File: config.mk
export PLATFORM = asap7
export DESIGN_NAME = logic_sweep_ctrl_flat
export DESIGN_NICKNAME = d
export VERILOG_FILES = /design/src/rtl/logic_sweep_ctrl_if.sv /design/src/rtl/logic_sweep_ctrl.sv /design/src/flat_wrapper.sv
export SDC_FILE = /design/constraint.sdc
export NUM_CORES = 1
export LEC_CHECK = 0
export BUFFER_PORTS_ARGS = -buffer_cell BUFx2_ASAP7_75t_R
export CAP_MARGIN = 5
export CORE_MARGIN = 1
export CORE_UTILIZATION = 30
export CORNER = BC
export DETAILED_ROUTE_END_ITERATION = 6
export PLACE_DENSITY = 0.6
export SLEW_MARGIN = 40
export SYNTH_ARGS = -nofsm -noshare
export SYNTH_HDL_FRONTEND = slang
export SYNTH_SLANG_ARGS = --single-unit
File: constraint.sdc
# times in ps, capacitances in fF
create_clock -name clk -period 150 [get_ports clk]
set_clock_uncertainty 5 [all_clocks]
set_input_delay 7.5 -clock clk [delete_from_list [all_inputs] [get_ports clk]]
set_output_delay 7.5 -clock clk [all_outputs]
set_load 1 [all_outputs]
File: src/rtl/logic_sweep_ctrl_if.sv
// Stimulus/check bus between the sweep controller and the board/DUT side.
// master: the sweep controller. slave: the environment (button, DUT, reference, LEDs).
interface logic_sweep_ctrl_if #(
  parameter int unsigned N_IN = 2
);
  logic            start;
  logic            y_dut;
  logic            y_ref;
  logic [N_IN-1:0] a_out;
  logic            busy;
  logic            done;
  logic            pass;
  logic [N_IN:0]   err_cnt;
  logic [N_IN-1:0] first_fail_vec;
  logic            first_fail_valid;

  modport master (
    input  start, y_dut, y_ref,
    output a_out, busy, done, pass, err_cnt, first_fail_vec, first_fail_valid
  );

  modport slave (
    output start, y_dut, y_ref,
    input  a_out, busy, done, pass, err_cnt, first_fail_vec, first_fail_valid
  );
endinterface

File: src/rtl/logic_sweep_ctrl.sv
// Exhaustive sweep controller: drives every N_IN-bit vector onto a DUT, holds it
// SETTLE cycles, then compares y_dut against y_ref and accumulates the results.
// Optional macro SWEEP_STOP_ON_FAIL_EN: end the sweep at the first mismatch.
module logic_sweep_ctrl #(
  parameter int unsigned N_IN   = 2,
  parameter int unsigned SETTLE = 2
) (
  input logic                  clk,
  input logic                  rst,
  logic_sweep_ctrl_if.master   bus
);

  // SETTLE of 0 is treated as a single-cycle hold.
  localparam int unsigned SettleEff  = (SETTLE == 0) ? 1 : SETTLE;
  localparam logic [7:0]  SettleLast = 8'(SettleEff - 1);
  localparam logic [N_IN:0] ErrMax   = {1'b1, {N_IN{1'b0}}};

  typedef enum logic [1:0] {StIdle, StSettle, StSample, StDone} state_e;

  state_e          state_q, state_d;
  logic [7:0]      cnt_q, cnt_d;
  logic [N_IN-1:0] a_out_q, a_out_d;
  logic            busy_q, busy_d;
  logic            done_q, done_d;
  logic            pass_q, pass_d;
  logic [N_IN:0]   err_q, err_d;
  logic [N_IN-1:0] ffv_q, ffv_d;
  logic            ffvalid_q, ffvalid_d;

  logic            mismatch;
  logic            stop;

  assign mismatch = bus.y_dut ^ bus.y_ref;

  // a_out_q doubles as the vector counter; it is never stepped past all-ones.
  always_comb begin
`ifdef SWEEP_STOP_ON_FAIL_EN
    stop = (a_out_q == '1) || mismatch;
`else
    stop = (a_out_q == '1);
`endif
  end

  // Next-state and registered-output logic.
  always_comb begin
    state_d   = state_q;
    cnt_d     = cnt_q;
    a_out_d   = a_out_q;
    busy_d    = busy_q;
    done_d    = 1'b0;
    pass_d    = pass_q;
    err_d     = err_q;
    ffv_d     = ffv_q;
    ffvalid_d = ffvalid_q;

    unique case (state_q)
      StIdle, StDone: begin
        a_out_d = '0;
        busy_d  = 1'b0;
        if (bus.start) begin
          state_d   = StSettle;
          cnt_d     = '0;
          busy_d    = 1'b1;
          pass_d    = 1'b0;
          err_d     = '0;
          ffv_d     = '0;
          ffvalid_d = 1'b0;
        end else begin
          state_d = StIdle;
        end
      end

      StSettle: begin
        cnt_d = cnt_q + 8'd1;
        if (cnt_q == SettleLast) begin
          state_d = StSample;
        end
      end

      StSample: begin
        if (mismatch) begin
          if (err_q != ErrMax) begin
            err_d = err_q + 1'b1;
          end
          if (!ffvalid_q) begin
            ffv_d     = a_out_q;
            ffvalid_d = 1'b1;
          end
        end
        if (stop) begin
          // a_out keeps the last sampled vector through the DONE cycle.
          state_d = StDone;
          busy_d  = 1'b0;
          done_d  = 1'b1;
          pass_d  = (err_d == '0);
        end else begin
          state_d = StSettle;
          a_out_d = a_out_q + 1'b1;
          cnt_d   = '0;
        end
      end

      default: state_d = StIdle;
    endcase
  end

  // State and output registers with synchronous reset.
  always_ff @(posedge clk) begin
    if (rst) begin
      state_q   <= StIdle;
      cnt_q     <= '0;
      a_out_q   <= '0;
      busy_q    <= 1'b0;
      done_q    <= 1'b0;
      pass_q    <= 1'b0;
      err_q     <= '0;
      ffv_q     <= '0;
      ffvalid_q <= 1'b0;
    end else begin
      state_q   <= state_d;
      cnt_q     <= cnt_d;
      a_out_q   <= a_out_d;
      busy_q    <= busy_d;
      done_q    <= done_d;
      pass_q    <= pass_d;
      err_q     <= err_d;
      ffv_q     <= ffv_d;
      ffvalid_q <= ffvalid_d;
    end
  end

  assign bus.a_out            = a_out_q;
  assign bus.busy             = busy_q;
  assign bus.done             = done_q;
  assign bus.pass             = pass_q;
  assign bus.err_cnt          = err_q;
  assign bus.first_fail_vec   = ffv_q;
  assign bus.first_fail_valid = ffvalid_q;

endmodule

File: src/flat_wrapper.sv
// flat-port wrapper written by rule: the top's interface ports become plain ports
module logic_sweep_ctrl_flat 
#(
  parameter int unsigned N_IN   = 2,
  parameter int unsigned SETTLE = 2
)
  (clk, rst, bus_start, bus_y_dut, bus_y_ref, bus_a_out, bus_busy, bus_done, bus_pass, bus_err_cnt, bus_first_fail_vec, bus_first_fail_valid);
  logic_sweep_ctrl_if #(.N_IN(N_IN)) bus_i ();
  input logic clk;
  input logic rst;
  input wire logic [$bits(bus_i.start)-1:0] bus_start;
  input wire logic [$bits(bus_i.y_dut)-1:0] bus_y_dut;
  input wire logic [$bits(bus_i.y_ref)-1:0] bus_y_ref;
  output wire logic [$bits(bus_i.a_out)-1:0] bus_a_out;
  output wire logic [$bits(bus_i.busy)-1:0] bus_busy;
  output wire logic [$bits(bus_i.done)-1:0] bus_done;
  output wire logic [$bits(bus_i.pass)-1:0] bus_pass;
  output wire logic [$bits(bus_i.err_cnt)-1:0] bus_err_cnt;
  output wire logic [$bits(bus_i.first_fail_vec)-1:0] bus_first_fail_vec;
  output wire logic [$bits(bus_i.first_fail_valid)-1:0] bus_first_fail_valid;
  assign bus_i.start = bus_start;
  assign bus_i.y_dut = bus_y_dut;
  assign bus_i.y_ref = bus_y_ref;
  assign bus_a_out = bus_i.a_out;
  assign bus_busy = bus_i.busy;
  assign bus_done = bus_i.done;
  assign bus_pass = bus_i.pass;
  assign bus_err_cnt = bus_i.err_cnt;
  assign bus_first_fail_vec = bus_i.first_fail_vec;
  assign bus_first_fail_valid = bus_i.first_fail_valid;
  logic_sweep_ctrl #(.N_IN(N_IN), .SETTLE(SETTLE)) u_core (.clk(clk), .rst(rst), .bus(bus_i));
endmodule
==> results by group, run 1 <==
Die
  • Core Region: 58.0 sq um
  • Die X: 9.73 um
  • Die H: 9.73 um
  • Initial core utilization: 30.9%
  • Number of I/O pins: 16
  • Site row count: 28
  • Die area: 94.7 sq um

STA
  • Endpoints failing setup: 13
  • Fmax achieved: 6.12 GHz
  • Max transition margin: 86.0%
  • Final hold vios: 0
  • Hold Slack: 3.73 ps
  • Worst Slack Setup Final: -13.4 ps
  • Final max-slew violation count: 0
  • Post-Route Setup TNS: -83.9 ps
  • Worst Tran Pin Value: 44.8 ps
  • Min Tclk post-route: 163 ps
  • RSZ-0062 raised after global routing: true
  • Part of the cycle the worst path needs: 109%

Synth
  • Netlist cell types: 31
  • Largest family of logic cells by synthesized area: compound AO/OA/AOI/OAI gates
  • YS warnings: 1
  • Average size of a mapped cell: approximately 0.13 sq um
  • Synthesized flop and latch total: 21
  • Compound-gate portion of the synthesized area: 30.4%
  • Syn Inst Count: 141
  • XOR/XNOR Fraction of Synth Area: 2.68%
  • Adder-cell share of the synthesized area: 0%
  • Sequential area share after synthesis: between 30% and 40%
  • Simple logic cell fraction of the synthesized area: around a quarter
  • Netlist Area Pre-Place: 17.9 sq um
  • Syn nets: about 150

Finish
  • Final nets: 198
  • Synth-to-layout area growth: 35.9%
  • Share of layout cells above drive strength 1: 45.3%
  • # diodes: 0
  • Fin cells: between 200 and 250
  • Most frequent cells in the layout: 26 x BUFx3, 23 x BUFx2, 20 x DFFHQNx1
  • Fillers: between 200 and 300
  • Commonest non-fill, non-tap cell in the layout: BUFx3

Placement
  • I/O Buffers: 15
  • Placed cells: around 230
  • Detailed placement HPWL: between 200 and 300 um
  • Placer Congestion: 0.534

Worst setup path
  • CP endpoint kind: flop
  • Required time of the critical path: 175 ps
  • Data arrival, critical path: roughly 190 ps
  • Startpoint types: flop
  • Crit-path max FO: 7
  • Setup CP Type: reg -> reg

Routing
  • WL per Instance: 1.42 um
  • Post-DRT Antenna Nets: 0
  • Vias per inst: between 5 and 6
  • 1st-pass router iterations: 4
  • # DRC: 0
  • First DRT Iteration DRCs: 15
  • Vias: 1473
  • Final WL: 352 um

Clock network
  • Worst-Skew Late Latency: 38 ps
  • H-tree depth: 1
  • Root buf cell: BUFx2
  • Clk buf depth: 2
  • TritonCTS clock tree: built
  • Total CTS buffers: 3
  • Clock sinks: 21
  • CTS clk-pin slew, worst paths: 33 ps

Power and ir drop
  • Final Power: 0.000583 W
  • Leakage: roughly 17 nW
  • Power Dens Cells: 23900 nW/um^2
  • Max rail drop VDD: 6.11 mV

Run
  • Max_cap viols: 0

Global route
  • GRT Total Usage: 4.77%
  • Vias in the first global route: 1435
  • First-pass GRT wire length: 606 um
  • Total gr overflow: 0
  • Largest net degree at the start of global routing: 14

Status
  • Failing checks: setup timing
  • Status: finished with violations

Hold path
  • Hold crit path type: in -> reg
## state kept, by name, indices dropped and copies added, names as in the netlist
signal / flops
u_core.bus.first_fail_valid: 1
u_core.bus.err_cnt: 3
u_core.bus.a_out: 2
u_core.cnt_q: 8
u_core.bus.pass: 1
u_core.bus.first_fail_vec: 2
u_core.bus.done: 1
u_core.bus.busy: 1
u_core.state_q: 2
## power breakdown
part / internal [W] / total [W] / switching (W) / leakage (nW)
sequential: 0.000224 / 0.000234 / 0.00000985 / 3.49
clock: 0.000116 / 0.000191 / 0.0000753 / 0.587
combinational: 0.0000855 / 0.000159 / 0.0000730 / 12.7
total: 0.000425 / 0.000583 / 0.000158 / 16.8
## layer usage
| metal | vias up | wire length (um) | share of wire [%] | GRT usage (%) |
|---|---|---|---|---|
| M1 | 606 | - | - | - |
| M2 | 785 | 138 | 39 | 9.44 |
| M3 | 69 | 177 | 50 | 10.1 |
| M4 | 13 | 26 | 7.4 | 2.24 |
| M5 | 0 | 9 | 2.6 | 1.23 |
| M6 | 0 | 0 | 0 | 0 |
| M7 | - | 0 | 0 | 0 |
## synthesized netlist by cell type
master | instances | area (sq um)
OR4x1 | 5 | 0.510
NAND2x1 | 5 | 0.437
AND3x2 | 1 | 0.102
AND3x1 | 13 | 1.14
OR5x1 | 1 | 0.117
AO31x2 | 1 | 0.233
AOI211x1 | 3 | 0.525
NOR2x1 | 3 | 0.262
AND4x1 | 3 | 0.306
XOR2x2 | 1 | 0.160
AO211x2 | 1 | 0.233
AOI21x1 | 5 | 0.583
INVx3 | 1 | 0.0729
OR2x2 | 2 | 0.175
BUFx6f | 3 | 0.437
XNOR2x2 | 2 | 0.321
AND2x2 | 6 | 0.525
OR3x1 | 8 | 0.700
INVx1 | 17 | 0.744
OA21x2 | 5 | 0.510
OA211x2 | 5 | 0.583
AO32x1 | 3 | 0.350
BUFx3 | 1 | 0.0875
BUFx4f | 1 | 0.117
DFFHQNx1 | 21 | 6.12
BUFx2 | 2 | 0.146
AO221x1 | 1 | 0.146
AO21x1 | 11 | 0.962
OAI21x1 | 7 | 0.816
OA31x2 | 1 | 0.219
OAI22x1 | 2 | 0.292
## worst max-delay path, stage by stage (launching register included)
cell and delay [ps]:
DFFHQNx1 42, BUFx6f 18, OR3x1 19, OA31x2 23, BUFx6f 14, OA211x2 26
AOI21x1 10
## cell families (layout without fill, tap and decap cells)
group           after synthesis  in the layout
buf+inv                      25             76
compound gates               45             45
flops                        21             21
simple gates                 47             47
xor+xnor                      3              3
## what timing repair did
action                                  4_1_cts  5_1_grt
endpoints found under the setup margin       13       18
hold endpoints to repair                      5        1
cloned                                        0        0
resized for setup                             1        3
setup buffers                                 3        2
pin swaps                                    10        4
hold buffers                                  4        1
## through the flow
stage / utilization [%] / setup slack (ps) / cell area [sq um]
after floorplan: - / -16.0 / 18.0
after global placement: 39.3 / -12.2 / 22.8
after detailed placement: 39.3 / -13.1 / 22.8
after CTS: 41.4 / -12.6 / 24.0
after global routing: 42.0 / -17.5 / 24.4
final: 42.0 / -13.4 / 24.4
## final cells by class
class	count	area (sq um)	area share (%)
inverters	18	0.860	3.53
repair buffers	54	4.87	20.0
well taps	56	1.63	6.70
multi-input cells	95	10.2	41.9
clock buffers	4	0.656	2.69
flip-flops and latches	21	6.14	25.2
## worst paths after layout
check / startpoint / endpoint / slack (ps) / cells past startpoint
setup reg to reg: u_core.state_q[0] / u_core.bus.err_cnt[1] / -13 / 6
hold reg to reg: u_core.bus.err_cnt[2] / u_core.bus.err_cnt[2] / 36 / 1
hold / removal: bus_y_ref / u_core.bus.err_cnt[0] / 4 / 4
setup / recovery: u_core.state_q[0] / u_core.bus.err_cnt[1] / -13 / 6
Note: power is estimated with default switching activity, not from simulation.
==> inputs of run 2 (changes only) <==
- ABC_AREA: default -> 1
- CORE_MARGIN: 1 -> default
==> results by group, run 2 <==
Status
  • Status: finished with violations
  • Failing checks: setup timing

Worst setup path
  • Reg2reg path depth: 6
  • Setup CP Type: reg -> reg
  • CP endpoint kind: flop
  • Crit-path max FO: 5
  • Startpoint types: flop
  • Required time of the critical path: approximately 170 ps
  • Data arrival, critical path: roughly 180 ps
  • Worst r2r src: u_core.state_q[1]
  • FF-to-FF setup slack: -5 ps
  • Reg2reg end: u_core.bus.pass

Finish
  • Share of layout cells above drive strength 1: 35.6%
  • Commonest non-fill, non-tap cell in the layout: INVx1
  • Biggest register: u_core.cnt_q
  • Synth-to-layout area growth: 27.6%
  • # diodes: 0
  • Post-route cell area: 24.9 sq um
  • Max FFs per register: 8
  • Most frequent cells in the layout: 26 x INVx1, 21 x BUFx2, 19 x BUFx3, 19 x DFFHQNx1
  • Final nets: 208

Hold path
  • Hold endpoint: u_core.bus.first_fail_vec[0]
  • Min-Delay Path Depth: 5
  • Hold crit path type: in -> reg
  • Hold_sp: rst

Routing
  • # DRC: 0
  • 1st-pass router iterations: 2
  • Wire length on M3: between 150 and 200 um
  • Post-DRT Antenna Nets: 0
  • First DRT Iteration DRCs: 25
  • Vias per inst: 5.26
  • Vias: 1367
  • M2 Wirelength: between 100 and 150 um
  • Routed wl M4: 16 um
  • WL per Instance: ~1.3 um
  • Final WL: 334 um

Clock network
  • Total CTS buffers: 3
  • Worst-Skew Late Latency: ~36 ps
  • CTS clk-pin slew, worst paths: 29 ps
  • Clk buf depth: 2
  • Root buf cell: BUFx2
  • H-tree depth: 1
  • TritonCTS clock tree: built
  • Clock sinks: 21

Synth
  • Synth area leaders: DFFHQNx1 31%, AOI21x1 10%, OAI21x1 9.6%, NOR2x1 8.1%, NAND2x1 7.2%
  • Synth top area share: between 30% and 40%
  • Area leader, netlist: DFFHQNx1
  • Syn nets: roughly 170
  • Netlist cell types: 26
  • Ys async rst share: 0%
  • Most frequently used flop master after synthesis: DFFHQNx1
  • Average size of a mapped cell: 0.120 sq um
  • Synth top cells by count: 26 x INVx1, 21 x DFFHQNx1, 18 x NOR2x1
  • Syn Inst Count: 162
  • YS warnings: 1
  • Netlist Area Pre-Place: just under 20 sq um
  • Sequential area share after synthesis: 31.4%
  • Most frequent cell after synthesis: INVx1
  • Synthesized flop and latch total: 21

Placement
  • I/O Buffers: 15
  • Placed instance area: 23.7 sq um
  • Placer Congestion: ~0.53
  • Detailed placement HPWL: 265 um

Global route
  • Vias in the first global route: between 1000 and 1500
  • Total gr overflow: 0
  • GRT Total Usage: 4.56%
  • First-pass GRT wire length: between 500 and 600 um
  • Largest net degree at the start of global routing: 13

Die
  • Number of I/O pins: 16
  • Initial core utilization: 31.1%
  • Die area: roughly 100 sq um
  • Site row count: 29
  • Die X: 10.1 um
  • Die H: 10.1 um
  • Core Region: 62.6 sq um

Power and ir drop
  • Max rail drop VDD: 3.27 mV
  • Power Dens Cells: 19800 nW/um^2
  • Leakage: 16.3 nW
  • Final Power: 0.000491 W

STA
  • Worst Tran Pin Value: around 46 ps
  • Endpoints failing setup: 12
  • Final hold vios: 0
  • Worst Slack Setup Final: -5.14 ps
  • Final max-slew violation count: 0
  • Min Tclk post-route: 155 ps
  • Part of the cycle the worst path needs: 103%
  • Fmax achieved: 6.45 GHz
  • RSZ-0062 raised after global routing: true
  • Max transition margin: 85.6%

Run
  • Max_cap viols: 0
[run 2: cell count changes in the layout (fill, tap and decap cells not counted), sizes merged, moves of 5 or more]
cell,previous run,this run
AND3,14,3
AO21,11,6
AOI21,5,17
BUF,58,44
INV,18,29
NAND2,5,19
NOR2,3,21
OA211,5,0
OAI21,7,16
OR3,8,0
[run 2: cells by family (layout without fill, tap and decap cells)]
group / Yosys count / in the layout / share of synthesized area [%]
buffers and inverters: 33 / 73 / 8.46
xor gates and xnor gates: 5 / 5 / 4.12
AOI/OAI and AO/OA: 47 / 47 / 27.2
DFF: 21 / 21 / 31.4
and+or+nand+nor: 56 / 56 / 28.8
[run 2: worst max-delay path by stage]
| stage | startpoint | end | slack (ps) |
|---|---|---|---|
| global placement | u_core.state_q[0] | u_core.bus.first_fail_vec[0] | -9 |
| CTS | u_core.state_q[1] | u_core.bus.pass | -6 |
| global route | u_core.state_q[1] | u_core.bus.first_fail_vec[0] | -11 |
| detailed placement | u_core.state_q[0] | u_core.bus.first_fail_vec[0] | -11 |
| finish | u_core.state_q[1] | u_core.bus.pass | -5 |
| floorplan | u_core.state_q[1] | u_core.bus.first_fail_vec[0] | -10 |
[run 2: layout make-up]
type                    count  area, sq um
inverters                  29         1.39
well taps                  58         1.69
multi-input cells         108         11.8
flip-flops and latches     21         6.15
clock buffers               4        0.452
fillers                   344         37.7
repair buffers             40         3.41
[run 2: layer usage]
metal | up-vias | part of all wire, % | GRT usage (%)
M7 | - | 0 | 0
M6 | 0 | 0 | 0
M5 | 0 | 2.4 | 0.845
M4 | 13 | 4.8 | 1.74
M3 | 29 | 50 | 9.55
M2 | 727 | 42 | 9.88
M1 | 598 | - | -
[run 2: timing repair]
item | CTS | global route
hold buffers | 3 | 0
endpoints found under the hold margin | 9 | 0
gates resized for setup | 2 | 0
pin swaps | 10 | 9
setup buffers | 3 | 1
setup endpoints to repair | 18 | 15
[run 2: power by group]
group | leakage (nW) | switching [W] | internal (W) | total [W]
registers | 3.53 | 0.00000714 | 0.000221 | 0.000228
logic | 12.4 | 0.0000677 | 0.0000526 | 0.000120
clock network | 0.359 | 0.0000703 | 0.0000725 | 0.000143
[run 2: critical path: stages (launching register included)]
cell	delay, ps
DFFHQNx2	58
INVx4	12
NAND2x2	10
BUFx3	16
AO21x1	19
AO21x1	19
AOI21x1	8
[run 2: metrics by stage]
step,utilization [%],setup slack (ps),TNS (ps),hold WS (ps),cells
floorplan,-,-9.66,-16.2,8.72,162
global placement,37.9,-9.35,-90.2,27.5,249
detailed placement,37.9,-10.8,-104,27.9,249
CTS,39.6,-6.32,-50.1,5.23,259
global route,39.7,-11.3,-111,5.52,260
finish,39.7,-5.14,-42.5,4.54,260
==> inputs of run 3 (changes only) <==
- PLACE_DENSITY: 0.6 -> 0.58
- SLEW_MARGIN: 40 -> 20
- clock period: 150 -> 155 ps (I/O delays scaled with it)
==> results by group, run 3 (synthesized netlist as in run 2, its figures left out) <==
Status
  • Status: completed

STA
  • Worst Tran Pin Value: 44.2 ps
  • Endpoints failing setup: 0
  • Post-Route Setup TNS: 0 ps
  • Final max-slew violation count: 0
  • Max transition margin: 86.2%
  • RSZ-0062 raised after global routing: true
  • Part of the cycle the worst path needs: between 90% and 100%
  • Worst Slack Setup Final: about 0.83 ps
  • Min Tclk post-route: around 150 ps
  • Final hold vios: 0
  • Fmax achieved: 6.49 GHz

Die
  • Die X: between 10 and 15 um
  • Die H: between 10 and 15 um
  • Number of I/O pins: 16
  • Site row count: 29
  • Initial core utilization: about 31%
  • Die area: 101 sq um
  • Core Region: 62.6 sq um

Finish
  • Commonest non-fill, non-tap cell in the layout: INVx1
  • Final nets: between 200 and 250
  • Final Util: about two fifths
  • Fillers: 339
  • Share of layout cells above drive strength 1: 33.7%
  • Max FFs per register: 8
  • # diodes: 0
  • Synth-to-layout area growth: 24.3%
  • Fin cells: 254
  • Biggest register: u_core.cnt_q
  • Most frequent cells in the layout: 26 x INVx1, 21 x BUFx2, 19 x DFFHQNx1

Power and ir drop
  • Power Dens Cells: 19500 nW/um^2
  • Final Power: 0.000472 W
  • Leakage: 15.3 nW
  • Max rail drop VDD: 3.78 mV

Worst setup path
  • CP startpoint: u_core.state_q[1]
  • Ordered list of cells on the worst path: INVx4 -> NAND2x2 -> AND3x1 -> BUFx6f -> OAI21x1 -> AOI21x1
  • Reg2reg end: u_core.cnt_q[0]
  • Worst r2r src: u_core.state_q[1]
  • Data arrival, critical path: 177 ps
  • Reg2reg path depth: 6
  • Crit-path max FO: 8
  • Crit path buffers/inverters: 2
  • Slowest library cell on the worst path: DFFHQNx2
  • Critical path depth: 6
  • Setup CP Type: reg -> reg
  • FF-to-FF setup slack: 0.8 ps
  • CP endpoint kind: flop
  • Max incr delay on CP: approximately 56 ps
  • Required time of the critical path: 178 ps
  • Critical path endpoint: u_core.cnt_q[0]
  • Critical path's top delay family: flip-flops
  • Startpoint types: flop

Routing
  • # DRC: 0
  • WL per Instance: 1.27 um
  • 1st-pass router iterations: 3
  • Vias per inst: 5.19
  • M2 Wirelength: 146 um
  • Post-DRT Antenna Nets: 0
  • Wire length on M3: 155 um
  • Vias: approximately 1300
  • Final WL: 323 um
  • Routed wl M4: 11 um
  • First DRT Iteration DRCs: 15

Global route
  • Total gr overflow: 0
  • First-pass GRT wire length: 580 um
  • Largest net degree at the start of global routing: 13
  • Vias in the first global route: 1353
  • GRT Total Usage: roughly 4.5%

Clock network
  • Worst-Skew Late Latency: ~36 ps
  • Clock sinks: 21
  • CTS clk-pin slew, worst paths: 29 ps
  • Clk buf depth: 2
  • H-tree depth: 1
  • Root buf cell: BUFx2
  • Total CTS buffers: 3
  • Post-CTS Setup Bufs: 0
  • TritonCTS clock tree: built

Hold path
  • Hold crit path type: in -> reg

Placement
  • Detailed placement HPWL: 256 um
  • Placer Congestion: approximately 0.54
  • Placed cells: 247
  • I/O Buffers: 15
  • Pre-CTS setup slack: -1.82 ps

Run
  • Max_cap viols: 0
==> run 3: changes by cell type in the layout (fill, tap and decap cells not counted) <==
cell    change
INVx3       -1
BUFx3       -4
INVx2       +1
BUFx6f      -2
==> run 3: worst min-delay path, cell delays in order <==
cell and delay [ps]:
BUFx2 10, BUFx2 16, INVx1 11, OAI21x1 7, NOR2x2 6
==> run 3: how the worst min path moves through the flow <==
stage,from,end,cells past startpoint
floorplan,bus_start,u_core.bus.busy,2
global placement,rst,u_core.bus.busy,2
detailed placement,rst,u_core.bus.busy,2
CTS,rst,u_core.bus.first_fail_vec[0],5
global route,rst,u_core.bus.first_fail_vec[0],5
finish,rst,u_core.bus.first_fail_vec[0],5
==> run 3: timing repair <==
| action | 4_1_cts | 5_1_grt |
|---|---|---|
| endpoints found under the hold margin | 6 | 0 |
| gates resized for setup | 1 | 2 |
| hold buffers | 3 | 0 |
| pin swaps | 3 | 11 |
| cloned | 0 | 0 |
| endpoints found under the setup margin | 8 | 12 |
==> run 3: routing by layer <==
metal,GRT usage [%],part of all wire (%),vias up
M1,-,-,586
M2,10.4,45,696
M3,8.42,48,24
M4,1.01,3.4,11
M5,1.90,3.1,0
M6,0,0,0
M7,0,0,-
==> run 3: metrics by stage <==
stage / hold WS (ps) / instance area (sq um)
after global placement: 25.7 / 23.4
final: 3.68 / 24.2
after floorplan: 8.97 / 19.5
after global routing: 4.92 / 24.2
after CTS: 2.91 / 24.1
after detailed placement: 24.9 / 23.4
==> run 3: final cells by class <==
| type | instances | area (sq um) | area share, % |
|---|---|---|---|
| timing repair buffer | 34 | 2.77 | 11.4 |
| tap | 58 | 1.69 | 6.99 |
| multi-input combinational | 108 | 11.8 | 48.6 |
| clock buffer | 4 | 0.452 | 1.87 |
| sequential | 21 | 6.15 | 25.4 |
| inverter | 29 | 1.37 | 5.66 |
==> run 3: report_power, final <==
part / switching [W] / total [W] / internal [W] / leakage (nW)
sequential: 0.00000675 / 0.000221 / 0.000214 / 3.53
clock: 0.0000696 / 0.000140 / 0.0000702 / 0.359
combinational: 0.0000643 / 0.000112 / 0.0000474 / 11.4
